$ cat config.mk
export PLATFORM = ihp-sg13g2
export DESIGN_NAME = fft_butterfly_pipe_flat
export DESIGN_NICKNAME = d
export VERILOG_FILES = /design/src/rtl/fft_butterfly_pipe_if.sv /design/src/rtl/fft_butterfly_pipe.sv /design/src/flat_wrapper.sv
export SDC_FILE = /design/constraint.sdc
export NUM_CORES = 2
export LEC_CHECK = 0
export BUFFER_PORTS_ARGS = -buffer_cell sg13g2_buf_2
export CAP_MARGIN = 15
export CORE_MARGIN = 18
export CORE_UTILIZATION = 41
export CTS_CLUSTER_SIZE = 6
export DETAILED_ROUTE_END_ITERATION = 7
export GPL_ROUTABILITY_DRIVEN = 0
export PLACE_DENSITY = 0.64
export SLEW_MARGIN = 20
export SYNTH_ARGS = -nofsm -noshare
export SYNTH_HDL_FRONTEND = slang
export SYNTH_SLANG_ARGS = --single-unit
$ cat constraint.sdc
create_clock -name i_CLK -period 6.8 [get_ports i_CLK]
set_input_delay 1.02 -clock i_CLK [delete_from_list [all_inputs] [get_ports i_CLK]]
set_output_delay 1.02 -clock i_CLK [all_outputs]
set_load 0.02 [all_outputs]
$ cat src/rtl/fft_butterfly_pipe_if.sv
// Bus between the per-layer address sequencer / sample RAM / twiddle ROM and the
// radix-2 butterfly datapath. The slave modport is the butterfly side.
interface fft_butterfly_pipe_if #(
  parameter int DATA_WIDTH = 16,
  parameter int TW_WIDTH   = 16,
  parameter int ADDR_SIZE  = 5
);
  logic                         i_valid;
  logic [ADDR_SIZE-1:0]         i_rdaddr_A;
  logic [ADDR_SIZE-1:0]         i_rdaddr_B;
  logic signed [DATA_WIDTH-1:0] i_A_re;
  logic signed [DATA_WIDTH-1:0] i_A_im;
  logic signed [DATA_WIDTH-1:0] i_B_re;
  logic signed [DATA_WIDTH-1:0] i_B_im;
  logic signed [TW_WIDTH-1:0]   i_tw_re;
  logic signed [TW_WIDTH-1:0]   i_tw_im;

  logic                         o_wren;
  logic [ADDR_SIZE-1:0]         o_wraddr_A;
  logic [ADDR_SIZE-1:0]         o_wraddr_B;
  logic signed [DATA_WIDTH-1:0] o_A_re;
  logic signed [DATA_WIDTH-1:0] o_A_im;
  logic signed [DATA_WIDTH-1:0] o_B_re;
  logic signed [DATA_WIDTH-1:0] o_B_im;
  logic                         o_busy;

  modport master (
    output i_valid, i_rdaddr_A, i_rdaddr_B,
    output i_A_re, i_A_im, i_B_re, i_B_im, i_tw_re, i_tw_im,
    input  o_wren, o_wraddr_A, o_wraddr_B,
    input  o_A_re, o_A_im, o_B_re, o_B_im, o_busy
  );

  modport slave (
    input  i_valid, i_rdaddr_A, i_rdaddr_B,
    input  i_A_re, i_A_im, i_B_re, i_B_im, i_tw_re, i_tw_im,
    output o_wren, o_wraddr_A, o_wraddr_B,
    output o_A_re, o_A_im, o_B_re, o_B_im, o_busy
  );
endinterface

$ cat src/rtl/fft_butterfly_pipe.sv
// Three-stage radix-2 butterfly: A' = A + W*B, B' = A - W*B, one per clock.
// Define FFT_BFLY_SCALE_EN to halve both results (round half up) before saturation.
module fft_butterfly_pipe #(
  parameter int DATA_WIDTH = 16,
  parameter int TW_WIDTH   = 16,
  parameter int ADDR_SIZE  = 5
) (
  input logic                 i_CLK,
  input logic                 i_RST,
  fft_butterfly_pipe_if.slave bus
);
  localparam int MW = DATA_WIDTH + TW_WIDTH;
  localparam int PW = DATA_WIDTH + TW_WIDTH + 1;
  localparam int SW = DATA_WIDTH + 2;

  localparam logic signed [PW-1:0] RND  = {{(PW-TW_WIDTH+1){1'b0}}, 1'b1, {(TW_WIDTH-2){1'b0}}};
  localparam logic signed [SW-1:0] SMAX = {3'b000, {(DATA_WIDTH-1){1'b1}}};
  localparam logic signed [SW-1:0] SMIN = {3'b111, {(DATA_WIDTH-1){1'b0}}};

  // Index 0 is the real lane, index 1 the imaginary lane.
  logic                         v0_q, v1_q, v2_q;
  logic [ADDR_SIZE-1:0]         addr_a0_q, addr_b0_q;
  logic [ADDR_SIZE-1:0]         addr_a1_q, addr_b1_q;
  logic [ADDR_SIZE-1:0]         addr_a2_q, addr_b2_q;
  logic signed [DATA_WIDTH-1:0] a_in [2];
  logic signed [DATA_WIDTH-1:0] b_in [2];
  logic signed [TW_WIDTH-1:0]   w_in [2];
  logic signed [MW-1:0]         m_rr, m_ii, m_ri, m_ir;
  logic signed [PW-1:0]         p_full [2];
  logic signed [DATA_WIDTH:0]   p1_d [2];
  logic signed [DATA_WIDTH:0]   p1_q [2];
  logic signed [DATA_WIDTH-1:0] a1_q [2];
  logic signed [DATA_WIDTH-1:0] s2_d [2];
  logic signed [DATA_WIDTH-1:0] d2_d [2];
  logic signed [DATA_WIDTH-1:0] s2_q [2];
  logic signed [DATA_WIDTH-1:0] d2_q [2];

  function automatic logic signed [DATA_WIDTH-1:0] sat_scale(input logic signed [SW-1:0] x);
    logic signed [SW-1:0] y;
`ifdef FFT_BFLY_SCALE_EN
    y = x + SW'(1);
    y = y >>> 1;
`else
    y = x;
`endif
    if (y > SMAX) begin
      y = SMAX;
    end else if (y < SMIN) begin
      y = SMIN;
    end
    return y[DATA_WIDTH-1:0];
  endfunction

  assign a_in[0] = bus.i_A_re;
  assign a_in[1] = bus.i_A_im;
  assign b_in[0] = bus.i_B_re;
  assign b_in[1] = bus.i_B_im;
  assign w_in[0] = bus.i_tw_re;
  assign w_in[1] = bus.i_tw_im;

  assign m_rr = MW'(b_in[0]) * MW'(w_in[0]);
  assign m_ii = MW'(b_in[1]) * MW'(w_in[1]);
  assign m_ri = MW'(b_in[0]) * MW'(w_in[1]);
  assign m_ir = MW'(b_in[1]) * MW'(w_in[0]);

  // Rounding offset is folded into the full-width sum so only one adder chain per lane.
  assign p_full[0] = {m_rr[MW-1], m_rr} - {m_ii[MW-1], m_ii} + RND;
  assign p_full[1] = {m_ri[MW-1], m_ri} + {m_ir[MW-1], m_ir} + RND;

  genvar gi;
  generate
    for (gi = 0; gi < 2; gi++) begin : g_lane
      logic signed [SW-1:0] a_ext;
      logic signed [SW-1:0] p_ext;

      assign p1_d[gi] = (DATA_WIDTH+1)'(p_full[gi] >>> (TW_WIDTH-1));
      assign a_ext    = {{2{a1_q[gi][DATA_WIDTH-1]}}, a1_q[gi]};
      assign p_ext    = {p1_q[gi][DATA_WIDTH], p1_q[gi]};
      assign s2_d[gi] = sat_scale(a_ext + p_ext);
      assign d2_d[gi] = sat_scale(a_ext - p_ext);
    end
  endgenerate

  always_ff @(posedge i_CLK or posedge i_RST) begin
    if (i_RST) begin
      v0_q      <= 1'b0;
      v1_q      <= 1'b0;
      v2_q      <= 1'b0;
      addr_a0_q <= '0;
      addr_b0_q <= '0;
      addr_a1_q <= '0;
      addr_b1_q <= '0;
      addr_a2_q <= '0;
      addr_b2_q <= '0;
      for (int k = 0; k < 2; k++) begin
        a1_q[k] <= '0;
        p1_q[k] <= '0;
        s2_q[k] <= '0;
        d2_q[k] <= '0;
      end
    end else begin
      v0_q <= bus.i_valid;
      v1_q <= v0_q;
      v2_q <= v1_q;
      if (bus.i_valid) begin
        addr_a0_q <= bus.i_rdaddr_A;
        addr_b0_q <= bus.i_rdaddr_B;
      end
      // Stage registers only load behind a valid, so outputs hold between writes.
      if (v0_q) begin
        addr_a1_q <= addr_a0_q;
        addr_b1_q <= addr_b0_q;
        a1_q      <= a_in;
        p1_q      <= p1_d;
      end
      if (v1_q) begin
        addr_a2_q <= addr_a1_q;
        addr_b2_q <= addr_b1_q;
        s2_q      <= s2_d;
        d2_q      <= d2_d;
      end
    end
  end

  assign bus.o_wren     = v2_q;
  assign bus.o_busy     = v0_q | v1_q | v2_q;
  assign bus.o_wraddr_A = addr_a2_q;
  assign bus.o_wraddr_B = addr_b2_q;
  assign bus.o_A_re     = s2_q[0];
  assign bus.o_A_im     = s2_q[1];
  assign bus.o_B_re     = d2_q[0];
  assign bus.o_B_im     = d2_q[1];
endmodule

$ cat src/flat_wrapper.sv
// flat-port wrapper written by rule: the top's interface ports become plain ports
module fft_butterfly_pipe_flat 
#(
  parameter int DATA_WIDTH = 16,
  parameter int TW_WIDTH   = 16,
  parameter int ADDR_SIZE  = 5
)
  (i_CLK, i_RST, bus_i_valid, bus_i_rdaddr_A, bus_i_rdaddr_B, bus_i_A_re, bus_i_A_im, bus_i_B_re, bus_i_B_im, bus_i_tw_re, bus_i_tw_im, bus_o_wren, bus_o_wraddr_A, bus_o_wraddr_B, bus_o_A_re, bus_o_A_im, bus_o_B_re, bus_o_B_im, bus_o_busy);
  fft_butterfly_pipe_if #(.DATA_WIDTH(DATA_WIDTH), .TW_WIDTH(TW_WIDTH), .ADDR_SIZE(ADDR_SIZE)) bus_i ();
  input logic i_CLK;
  input logic i_RST;
  input wire logic [$bits(bus_i.i_valid)-1:0] bus_i_valid;
  input wire logic [$bits(bus_i.i_rdaddr_A)-1:0] bus_i_rdaddr_A;
  input wire logic [$bits(bus_i.i_rdaddr_B)-1:0] bus_i_rdaddr_B;
  input wire logic [$bits(bus_i.i_A_re)-1:0] bus_i_A_re;
  input wire logic [$bits(bus_i.i_A_im)-1:0] bus_i_A_im;
  input wire logic [$bits(bus_i.i_B_re)-1:0] bus_i_B_re;
  input wire logic [$bits(bus_i.i_B_im)-1:0] bus_i_B_im;
  input wire logic [$bits(bus_i.i_tw_re)-1:0] bus_i_tw_re;
  input wire logic [$bits(bus_i.i_tw_im)-1:0] bus_i_tw_im;
  output wire logic [$bits(bus_i.o_wren)-1:0] bus_o_wren;
  output wire logic [$bits(bus_i.o_wraddr_A)-1:0] bus_o_wraddr_A;
  output wire logic [$bits(bus_i.o_wraddr_B)-1:0] bus_o_wraddr_B;
  output wire logic [$bits(bus_i.o_A_re)-1:0] bus_o_A_re;
  output wire logic [$bits(bus_i.o_A_im)-1:0] bus_o_A_im;
  output wire logic [$bits(bus_i.o_B_re)-1:0] bus_o_B_re;
  output wire logic [$bits(bus_i.o_B_im)-1:0] bus_o_B_im;
  output wire logic [$bits(bus_i.o_busy)-1:0] bus_o_busy;
  assign bus_i.i_valid = bus_i_valid;
  assign bus_i.i_rdaddr_A = bus_i_rdaddr_A;
  assign bus_i.i_rdaddr_B = bus_i_rdaddr_B;
  assign bus_i.i_A_re = bus_i_A_re;
  assign bus_i.i_A_im = bus_i_A_im;
  assign bus_i.i_B_re = bus_i_B_re;
  assign bus_i.i_B_im = bus_i_B_im;
  assign bus_i.i_tw_re = bus_i_tw_re;
  assign bus_i.i_tw_im = bus_i_tw_im;
  assign bus_o_wren = bus_i.o_wren;
  assign bus_o_wraddr_A = bus_i.o_wraddr_A;
  assign bus_o_wraddr_B = bus_i.o_wraddr_B;
  assign bus_o_A_re = bus_i.o_A_re;
  assign bus_o_A_im = bus_i.o_A_im;
  assign bus_o_B_re = bus_i.o_B_re;
  assign bus_o_B_im = bus_i.o_B_im;
  assign bus_o_busy = bus_i.o_busy;
  fft_butterfly_pipe #(.DATA_WIDTH(DATA_WIDTH), .TW_WIDTH(TW_WIDTH), .ADDR_SIZE(ADDR_SIZE)) u_core (.i_CLK(i_CLK), .i_RST(i_RST), .bus(bus_i));
endmodule
$ cat ihp-sg13g2_excerpts/config.mk
# From ihp-sg13g2/config.mk (excerpt)
# The design's config.mk overrides what is set with ?=.
export DONT_USE_CELLS += \
sg13g2_lgcp_1 \
sg13g2_sighold \
sg13g2_slgcp_1 \
sg13g2_dfrbp_2
export IO_PLACER_V ?= Metal2
export IO_PLACER_H ?= Metal3
export CORE_MARGIN ?= 17.5
export PLACE_DENSITY ?= 0.65
export MIN_ROUTING_LAYER    ?= Metal2
export MAX_ROUTING_LAYER    ?= Metal5
$ cat ihp-sg13g2_excerpts/tech.lef
# From ihp-sg13g2/lef/sg13g2_tech.lef (excerpt)
LAYER Metal2
  TYPE ROUTING ;
  DIRECTION VERTICAL ;
  PITCH 0.48 ;
  WIDTH 0.20 ;
END Metal2
LAYER Metal3
  TYPE ROUTING ;
  DIRECTION HORIZONTAL ;
  PITCH 0.42 ;
  WIDTH 0.20 ;
END Metal3
LAYER Metal4
  TYPE ROUTING ;
  DIRECTION VERTICAL ;
  PITCH 0.48 ;
  WIDTH 0.20 ;
END Metal4
LAYER Metal5
  TYPE ROUTING ;
  DIRECTION HORIZONTAL ;
  PITCH 0.42 ;
  WIDTH 0.20 ;
END Metal5
# From ihp-sg13g2/lef/sg13g2_stdcell.lef (excerpt)
SITE CoreSite
  CLASS CORE ;
  SIZE 0.48 BY 3.78 ;
END CoreSite
$ cat ihp-sg13g2_excerpts/setRC.tcl
# From ihp-sg13g2/setRC.tcl (excerpt)
# Resistance in kohm and capacitance in pF, per um of wire. Final timing uses extracted values instead.
set_layer_rc -layer Metal2 -resistance 2.53519E-03 -capacitance 1.69121E-04
set_layer_rc -layer Metal3 -resistance 1.54329E-03 -capacitance 1.82832E-04
set_layer_rc -layer Metal4 -resistance 6.31424E-04 -capacitance 1.66454E-04
set_layer_rc -layer Metal5 -resistance 6.84051E-04 -capacitance 8.57431E-05
set_wire_rc -signal -resistance 2.07259E-03 -capacitance 1.73072E-04
set_wire_rc -clock -resistance 2.48603E-03 -capacitance 1.44812E-04
$ cat ihp-sg13g2_excerpts/cells.lib
/* An excerpt, not the whole library; the values are those that the flow read. It holds, for a
   selection of cell families, the type with the most total area after synthesis. It also covers
   part of the worst setup path after layout. Delay tables are given for some arcs of that path, cut
   to the rows and columns near its slews and loads. Other cells, attributes and tables are omitted.
   */
/* ihp-sg13g2/lib/sg13g2_stdcell_typ_1p20V_25C.lib */
library (sg13g2_stdcell_typ_1p20V_25C) {
  delay_model : table_lookup;
  capacitive_load_unit (1,pf);
  leakage_power_unit : "1pW";
  time_unit : "1ns";
  voltage_unit : "1V";
  nom_temperature : 25;
  nom_voltage : 1.2;
  operating_conditions (sg13g2_stdcell_typ_1p20V_25C) {
    process : 1;
    temperature : 25;
    voltage : 1.2;
  }
  lu_table_template (TIMING_DELAY_7x7ds1) {
    variable_1 : input_net_transition;
    variable_2 : total_output_net_capacitance;
  }
  cell (sg13g2_a21oi_2) {
    area : 14.5152;
    pin (Y) {
      direction : "output";
      function : "!((A1*A2)+B1)";
      max_capacitance : 0.6;
      timing () {
        related_pin : "A2";
        timing_sense : negative_unate;
        timing_type : combinational;
        cell_fall (TIMING_DELAY_7x7ds1) {
          index_1 ("0.0186, 0.0966, 0.174");
          index_2 ("0.001, 0.0468");
          values ( \
            "0.0407251, 0.137925", \
            "0.0687005, 0.175312", \
            "0.0866366, 0.20758" \
          );
        }
      }
    }
    pin (A1) {
      direction : "input";
      capacitance : 0.00581304;
    }
    pin (A2) {
      direction : "input";
      capacitance : 0.00608028;
    }
    pin (B1) {
      direction : "input";
      capacitance : 0.00564011;
    }
  }
  cell (sg13g2_buf_1) {
    area : 7.2576;
    pin (X) {
      direction : "output";
      function : "A";
      max_capacitance : 0.3;
      timing () {
        related_pin : "A";
        timing_sense : positive_unate;
        timing_type : combinational;
        cell_fall (TIMING_DELAY_7x7ds1) {
          index_1 ("0.0966, 0.174");
          index_2 ("0.039, 0.0648");
          values ( \
            "0.177085, 0.234525", \
            "0.198522, 0.256115" \
          );
        }
      }
    }
    pin (A) {
      direction : "input";
      capacitance : 0.00226339;
    }
  }
  cell (sg13g2_nand2_1) {
    area : 7.2576;
    cell_leakage_power : 81.2456;
    pin (Y) {
      direction : "output";
      function : "!(A*B)";
      max_capacitance : 0.3;
      timing () {
        related_pin : "B";
        timing_sense : negative_unate;
        timing_type : combinational;
        cell_fall (TIMING_DELAY_7x7ds1) {
          index_1 ("0.0966, 0.174");
          index_2 ("0.001, 0.0234, 0.039");
          values ( \
            "0.0596944, 0.16506, 0.229528", \
            "0.0739712, 0.196359, 0.264002" \
          );
        }
      }
    }
    pin (A) {
      direction : "input";
      capacitance : 0.00288593;
    }
    pin (B) {
      direction : "input";
      capacitance : 0.00297812;
    }
  }
  cell (sg13g2_nor2_2) {
    area : 10.8864;
    pin (Y) {
      direction : "output";
      function : "!(A+B)";
      max_capacitance : 0.3;
      timing () {
        related_pin : "B";
        timing_sense : negative_unate;
        timing_type : combinational;
        cell_rise (TIMING_DELAY_7x7ds1) {
          index_1 ("0.0966, 0.174, 0.3294, 0.6408");
          index_2 ("0.039, 0.0648");
          values ( \
            "0.179925, 0.255235", \
            "0.212425, 0.289809", \
            "0.266687, 0.354271", \
            "0.346924, 0.456857" \
          );
        }
      }
    }
    pin (A) {
      direction : "input";
      capacitance : 0.00580332;
    }
    pin (B) {
      direction : "input";
      capacitance : 0.00560432;
    }
  }
  cell (sg13g2_o21ai_1) {
    area : 9.072;
    cell_leakage_power : 126.64;
    pin (Y) {
      direction : "output";
      function : "!((A1+A2)*B1)";
      max_capacitance : 0.3;
    }
    pin (A1) {
      direction : "input";
      capacitance : 0.00337155;
    }
    pin (A2) {
      direction : "input";
      capacitance : 0.0033406;
    }
    pin (B1) {
      direction : "input";
      capacitance : 0.00320963;
    }
  }
  cell (sg13g2_xnor2_1) {
    area : 14.5152;
    cell_leakage_power : 194.767;
    pin (Y) {
      direction : "output";
      function : "!(A^B)";
      max_capacitance : 0.3;
      timing () {
        related_pin : "B";
        timing_sense : non_unate;
        timing_type : combinational;
        cell_rise (TIMING_DELAY_7x7ds1) {
          index_1 ("0.0966, 0.174");
          index_2 ("0.001, 0.0234");
          values ( \
            "0.0754391, 0.216223", \
            "0.0931871, 0.250497" \
          );
        }
      }
    }
    pin (A) {
      direction : "input";
      capacitance : 0.00562179;
    }
    pin (B) {
      direction : "input";
      capacitance : 0.00508831;
    }
  }
}
## Yosys cells after proc, flatten, opt, wreduce, memory -nomap -nowiden

Index checks and enable logic that the tools add are counted.

- Multiplexer cells: 8
- Multipliers: 4
- $lt $le $gt $ge: 8
- Add/subtract/negate cells: 8
- Bitwise operators: 2

Operators with widths:

| operator | count |
|---|---|
| $mul 16x16->32 | 4 |
| $mux 16 | 8 |
| $gt 18x16->1 const B | 4 |
| $lt 18x16->1 const B | 4 |
| $add 32x15->32 const B | 2 |
| $add 16x17->18 | 2 |
| $sub 16x17->18 | 2 |
| $add 32x32->32 | 1 |
| $sub 32x32->32 | 1 |
| $or 1x1->1 | 2 |

- Input bits: 109
- Bits in registers: 163

## Logic depth before layout (Yosys ltp)

- Depth in word-level cells: 4
- Depth in mapped cells: 43
- Depth with buffers taken out: 29

## Least setup slack after synthesis

No wires, ideal clock.

- Path type: in2reg
- Start point: input bus_i_B_re[7]
- End point: register u_core.p1_q (netlist bit u_core.g_lane[0].p_ext[16])
- Setup slack: 1.559 ns
- Stages on the path: 36
- Data arrival time: 5.119 ns
- Cells stage by stage: buf_4 > buf_4 > nand2_1 > xnor2_1 > xnor2_1 > buf_1 > o21ai_1 > nand4_1 > xor2_1 > xor2_1 > mux2_1 > buf_2 > or3_1 > buf_2 > and4_1 > nor4_2 > mux2_1 > a22oi_1 > nor2_1 > or4_1 > a21o_1 > o21ai_1 > a221oi_1 > a221oi_1 > buf_2 > a21oi_2 > o21ai_1 > a21oi_2 > o21ai_1 > and2_1 > o21ai_1 > buf_4 > nand3_1 > nand4_1 > xnor2_1 > mux2_1

- Cells in the longest elaborated chain, start to end: 3

Ends and longest elaborated chain:

| what | RTL line | source |
|---|---|---|
| start, declared | flat_wrapper.sv:17 | `input wire logic [$bits(bus_i.i_B_re)-1:0] bus_i_B_re;` |
| $mul 16x16->32 | fft_butterfly_pipe.sv:61 | `assign m_rr = MW'(b_in[0]) * MW'(w_in[0]);` |
| $sub 32x32->32 | fft_butterfly_pipe.sv:67 | `assign p_full[0] = {m_rr[MW-1], m_rr} - {m_ii[MW-1], m_ii} + RND;` |
| $add 32x15->32 | fft_butterfly_pipe.sv:67 |  |
| end signal, assigned | fft_butterfly_pipe.sv:114 | `p1_q <= p1_d;` |
| end, declared | fft_butterfly_pipe.sv:31 | `logic signed [DATA_WIDTH:0] p1_q [2];` |

No other way between the ends.
A chain may end at the register's enable or synchronous reset.

## Worst setup path in the final report

- Start point: input bus_i_tw_im[0]
- End point: register u_core.p1_q (netlist bit u_core.g_lane[0].p_ext[16])

- Cells in the longest elaborated chain, start to end: 3

Ends and longest elaborated chain:

| what | RTL line | source |
|---|---|---|
| start, declared | flat_wrapper.sv:20 | `input wire logic [$bits(bus_i.i_tw_im)-1:0] bus_i_tw_im;` |
| $mul 16x16->32 | fft_butterfly_pipe.sv:62 | `assign m_ii = MW'(b_in[1]) * MW'(w_in[1]);` |
| $sub 32x32->32 | fft_butterfly_pipe.sv:67 |  |
| $add 32x15->32 | fft_butterfly_pipe.sv:67 |  |

No other way between the ends.

## Use of the excerpt's cells after synthesis

Cells by type:

| cell | count | area (um2) |
|---|---|---|
| xnor2_1 | 1789 | 25967.7 |
| nand2_1 | 1789 | 12983.8 |
| o21ai_1 | 1083 | 9825.0 |
| buf_1 | 805 | 5842.4 |
| a21oi_2 | 3 | 43.5 |
| nor2_2 | 2 | 21.8 |
| other types (33) | 5721 | 68066.2 |
| total | 11192 | 122750.4 |

## Worst setup path after layout, arc by arc

Loads are pin plus wire capacitance. Wire resistance can move a delay away from a plain table lookup.

- Path type: in2reg
- Arrival at the input port: 1.0200 ns

Arcs:

| cell | timing arc | transitions | input wire delay (ns) | input slew (ns) | fanout | load (pF) | arc delay (ns) |
|---|---|---|---|---|---|---|---|
| buf_2 | A to X | rise to rise | 0.0006 | 0.0012 | 6 | 0.0280 | 0.0886 |
| buf_1 | A to X | rise to rise | 0.0006 | 0.0659 | 7 | 0.0271 | 0.1460 |
| buf_1 | A to X | rise to rise | 0.0003 | 0.1164 | 6 | 0.0338 | 0.1835 |
| xor2_1 | A to X | rise to rise | 0.0006 | 0.1435 | 2 | 0.0146 | 0.2043 |
| nand2_1 | B to Y | rise to fall | 0.0003 | 0.1500 | 2 | 0.0129 | 0.1316 |
| buf_1 | A to X | fall to fall | 0.0001 | 0.1030 | 8 | 0.0646 | 0.2349 |
| nor2_2 | B to Y | fall to rise | 0.0014 | 0.2033 | 6 | 0.0508 | 0.2581 |
| a21oi_1 | B1 to Y | rise to fall | 0.0003 | 0.2383 | 1 | 0.0060 | 0.0875 |
| a22oi_1 | B1 to Y | fall to rise | 0.0001 | 0.0977 | 1 | 0.0079 | 0.1305 |
| xnor2_1 | B to Y | rise to rise | 0.0001 | 0.1107 | 2 | 0.0119 | 0.1485 |
| xnor2_1 | A to Y | rise to rise | 0.0001 | 0.1352 | 2 | 0.0293 | 0.2663 |
| xnor2_1 | A to Y | rise to rise | 0.0012 | 0.2647 | 4 | 0.0205 | 0.2537 |
| [... 10 more ...] | -- | -- | -- | -- | -- | -- | -- |
| buf_2 | A to X | rise to rise | 0.0021 | 0.5136 | 4 | 0.0197 | 0.2150 |
| a21oi_2 | A2 to Y | rise to fall | 0.0002 | 0.0650 | 2 | 0.0090 | 0.0753 |
| o21ai_1 | A1 to Y | fall to rise | 0.0001 | 0.1058 | 1 | 0.0047 | 0.1245 |
| buf_2 | A to X | rise to rise | 0.0000 | 0.0919 | 3 | 0.0189 | 0.1188 |
| a21oi_2 | A1 to Y | rise to fall | 0.0004 | 0.0504 | 2 | 0.0085 | 0.0643 |
| o21ai_1 | A1 to Y | fall to rise | 0.0001 | 0.0687 | 3 | 0.0138 | 0.1762 |
| nand3b_1 | B to Y | rise to fall | 0.0002 | 0.1685 | 1 | 0.0039 | 0.1172 |
| a22oi_1 | B1 to Y | fall to rise | 0.0000 | 0.0748 | 1 | 0.0037 | 0.0953 |
| or2_1 | A to X | rise to rise | 0.0000 | 0.0774 | 1 | 0.0040 | 0.0934 |
| nand4_1 | A to Y | rise to fall | 0.0000 | 0.0285 | 1 | 0.0085 | 0.1205 |
| xnor2_1 | A to Y | fall to fall | 0.0001 | 0.1281 | 1 | 0.0039 | 0.1290 |
| mux2_1 | A1 to X | fall to fall | 0.0000 | 0.0524 | 1 | 0.0026 | 0.1159 |

- Data arrival time: 6.5779 ns
- Data required time: 6.9684 ns
- Setup slack: 0.3905 ns

==> results by group <==
Place
  – DP Cell Count: 10,860
  – PortBufs: 184
  – Final HPWL DP: between 200,000 and 300,000 um

STA
  – Tmin final: 6.410 ns
  – RSZ-0062 raised after global routing: false
  – Fin. Hold Viols: 0
  – Slew margin rel.: 73.46%
  – Setup violators final: 0
  – Slew @ Worst Pin: 0.6656 ns
  – Fmax: 156.0 MHz
  – Max-fanout violation count: 1
  – Final period util: 94.26%
  – Final setup TNS: 0 ns
  – Worst Skew: 0.01587 ns
  – Max-slew violation total from the final report: 0

Clock network
  – Hold-fix buffers, CTS: 0
  – TritonCTS clock tree: done
  – Clock sinks: 163
  – Clock Tree Buf Depth: 3
  – Number of buffers created by CTS: between 40 and 50
  – Clk slew on worst S/H paths: ~0.020 ns
  – H-tree levels: 5
  – Clock Tree Root: buf_16
  – Worst-Skew Late Latency: 0.31 ns

Worst setup path
  – WP data required: around 7.0 ns
  – Startpoint class of the critical path: input port
  – Critical path class: input port to register
  – Critical path arrival: about 6.6 ns
  – Crit path max-delay cell type: a221oi_1
  – Crit path max-delay family: XOR/XNOR gates
  – Worst-path fanout max: 8
  – Worst path max stage delay: between 0.4 and 0.5 ns
  – CP Capture Type: register
  – CP most frequent cell: xnor2_1
  – CP bufs+invs: 6

Synth
  – Simple-gate portion of the synthesized area: 28.90%
  – Combinational family with the most area after synthesis: simple AND/OR/NAND/NOR gates
  – Syn_area_per_cell: approximately 11 um2
  – Xor and xnor area share after synthesis: between 20% and 30%
  – Post-synthesis sequential area ratio: under 10%
  – Synthesized Nets: between 10,000 and 15,000
  – Unique masters post-synth: 39
  – YS warnings: 1
  – Mux cell area share after synthesis: 2.279%
  – Synthesized area: roughly 120,000 um2
  – Compound-Gate Fraction of Synth Area: 20.62%
  – Cells after Synth: 11,192
  – Synth Register Bits: 163

Global route
  – First-pass GRT wire length: 458,900 um
  – Gr ovfl total: 0
  – Global Route Usage Sum: 11.13%
  – Pin count of the biggest net entering global routing: 17
  – Initial antenna violation count: 3
  – Vias in the first global route: 66,821

Drt
  – DR pass1 iterations: 7
  – Via count: 72,847
  – DR iter-0 viols: about 5,400
  – Routed len/inst: 28.13 um
  – Routed WL: between 300,000 and 400,000 um
  – DR DRC count: 0
  – Antenna Nets Post-Route: 0
  – Via density per instance: 6.647
  – Metal4 WL: 24,870 um
  – Metal3 WL: 137,900 um
  – Wl on Metal2: 144,600 um

Layout
  – Layout cell share with drive strength beyond 1: 3.376%
  – N_diodes: 0
  – Layout Area Growth over Synthesis: -3.514%
  – Register area: about 8000 um2
  – Fillcell total: 19,670
  – Area of the multi-input gates: just under 100,000 um2
  – Final net count: 11,067
  – Layout Cells excl Fill: 10,959
  – Post-Route Utilization: 39.80%

Die
  – Die Ht: 583.2 um
  – Die ar.: about 340,000 um2
  – Starting density of the core: 41.25%
  – Tapcells: 0
  – IO Pins: approximately 190
  – Core Rows: 144
  – Core Region: 297,600 um2
  – Die width: 583.2 um

Status
  – Failing checks: max-fanout violations
  – Outcome: finished with violations

Hold path
  – Worst Hold Class: register to register

Job
  – Maxcap violations: 0
==> state kept, by name, summed over array words and instances, names as in the netlist, 16 cells and up <==
name                 cells
u_core.g_lane.p_ext     34
u_core.a1_q             32
u_core.bus.o_A_im       16
u_core.bus.o_A_re       16
u_core.bus.o_B_im       16
u_core.bus.o_B_re       16
==> placed cells by master (no fill, tap or decap), types with 29 or more instances in the layout <==
master,Yosys,layout
nand4_1,189,189
a21oi_1,733,732
inv_1,287,290
nand2_1,1789,1788
a221oi_1,117,117
xnor2_1,1789,1789
and2_1,267,267
a21o_1,289,289
buf_16,22,49
xor2_1,579,579
dfrbpq_1,163,163
or2_1,245,245
or3_1,61,61
o21ai_1,1083,1083
nand3_1,193,193
nand3b_1,58,58
nor2_1,831,829
and4_1,29,29
mux2_1,150,150
buf_1,805,803
nor3_1,135,135
nor2b_1,168,168
and3_1,50,50
a22oi_1,316,316
buf_2,240,283
nand2b_1,222,222
==> synthesized netlist by cell type <==
cell	count	area [um2]
nor2b_2	1	12.70
nand2_1	1789	12980
nor4_2	1	21.77
buf_4	140	2032
nand2b_1	222	2014
o21ai_1	1083	9825
nor2_1	831	6031
nand3_1	193	1751
a21oi_1	733	6650
mux4_1	2	76.20
buf_2	240	2177
a22oi_1	316	3428
and2_1	267	2422
xor2_1	579	8404
buf_8	176	4151
buf_1	805	5842
or3_1	61	774.7
nor3_2	1	16.33
mux2_1	150	2722
a221oi_1	117	1698
or2_1	245	2223
a21oi_2	3	43.55
inv_2	5	36.29
and4_1	29	420.9
nand2_2	8	87.09
or3_2	1	14.52
dfrbpq_1	163	7985
nor4_1	28	304.8
nor2b_1	168	1524
xnor2_1	1789	25970
nand4_1	189	2058
nor2_2	2	21.77
inv_1	287	1562
nor3_1	135	1225
and3_1	50	635.0
a21o_1	289	3671
buf_16	22	997.9
nand3b_1	58	736.6
or4_1	14	203.2
==> per-stage QoR <==
| stage | cell area, um2 | worst slack [ns] | hold WS [ns] |
|---|---|---|---|
| CTS | 118000 | 0.3697 | 0.2964 |
| floorplan | 122800 | 1.559 | 0.1911 |
| detailed placement | 115700 | 0.03868 | 0.2904 |
| finish | 118400 | 0.3905 | 0.2951 |
| global route | 118400 | 0.001874 | 0.3034 |
| global placement | 115700 | 0.1111 | 0.2828 |
==> tightest hold or removal path: stages (launching register included) <==
cell and delay [ns]:
dfrbpq_1 0.17, nand2_1 0.04, o21ai_1 0.04
==> layout make-up <==
type | instances | area share [%]
Multi-Input combinational cell | 9354 | 82.73
Timing Repair Buffer | 1098 | 7.288
Sequential cell | 163 | 6.741
Clock buffer | 49 | 1.876
Inverter | 292 | 1.350
Clock inverter | 3 | 0.01379
==> routing by layer <==
| layer | track usage (%) | vias to the layer above | share of wire, % |
|---|---|---|---|
| Metal5 | 0.06452 | - | 0.30 |
| Metal4 | 0.7806 | 88 | 8.1 |
| Metal3 | 18.31 | 3177 | 45 |
| Metal2 | 26.10 | 33535 | 47 |
| Metal1 | - | 36047 | - |
==> logic make-up after synthesis <==
group                     count (synthesis)
xor gates and xnor gates               2368
DFF                                     163
and+or+nand+nor                        4293
AOI/OAI and AO/OA                      2541
buffers and inverters                  1675
muxes                                   152
==> path summary, 6_finish.rpt <==
kind                                                start  slack [ns]                          to  depth (start not counted)
max in group asynchronous                           i_RST        4.42             u_core.a1_q[18]                          7
min in group asynchronous                           i_RST        1.06             u_core.a1_q[13]                          2
worst min register to register       u_core.bus.o_B_re[0]        0.30        u_core.bus.o_B_re[0]                          2
worst max-delay path                       bus_i_tw_im[0]        0.39  u_core.g_lane[0].p_ext[16]                         34
worst max register to register  u_core.g_lane[0].p_ext[1]        2.05        u_core.bus.o_B_re[6]                         30
worst min-delay path                 u_core.bus.o_B_re[0]        0.30        u_core.bus.o_B_re[0]                          2
==> what timing repair did <==
action / CTS / global route
setup buffers: 0 / 47
resized for setup: 0 / 13
setup endpoints to repair: 0 / 3
Power is left out: the tool's default activity adds up to more than one toggle a clock period on the data nets, which glitch-free logic cannot reach.
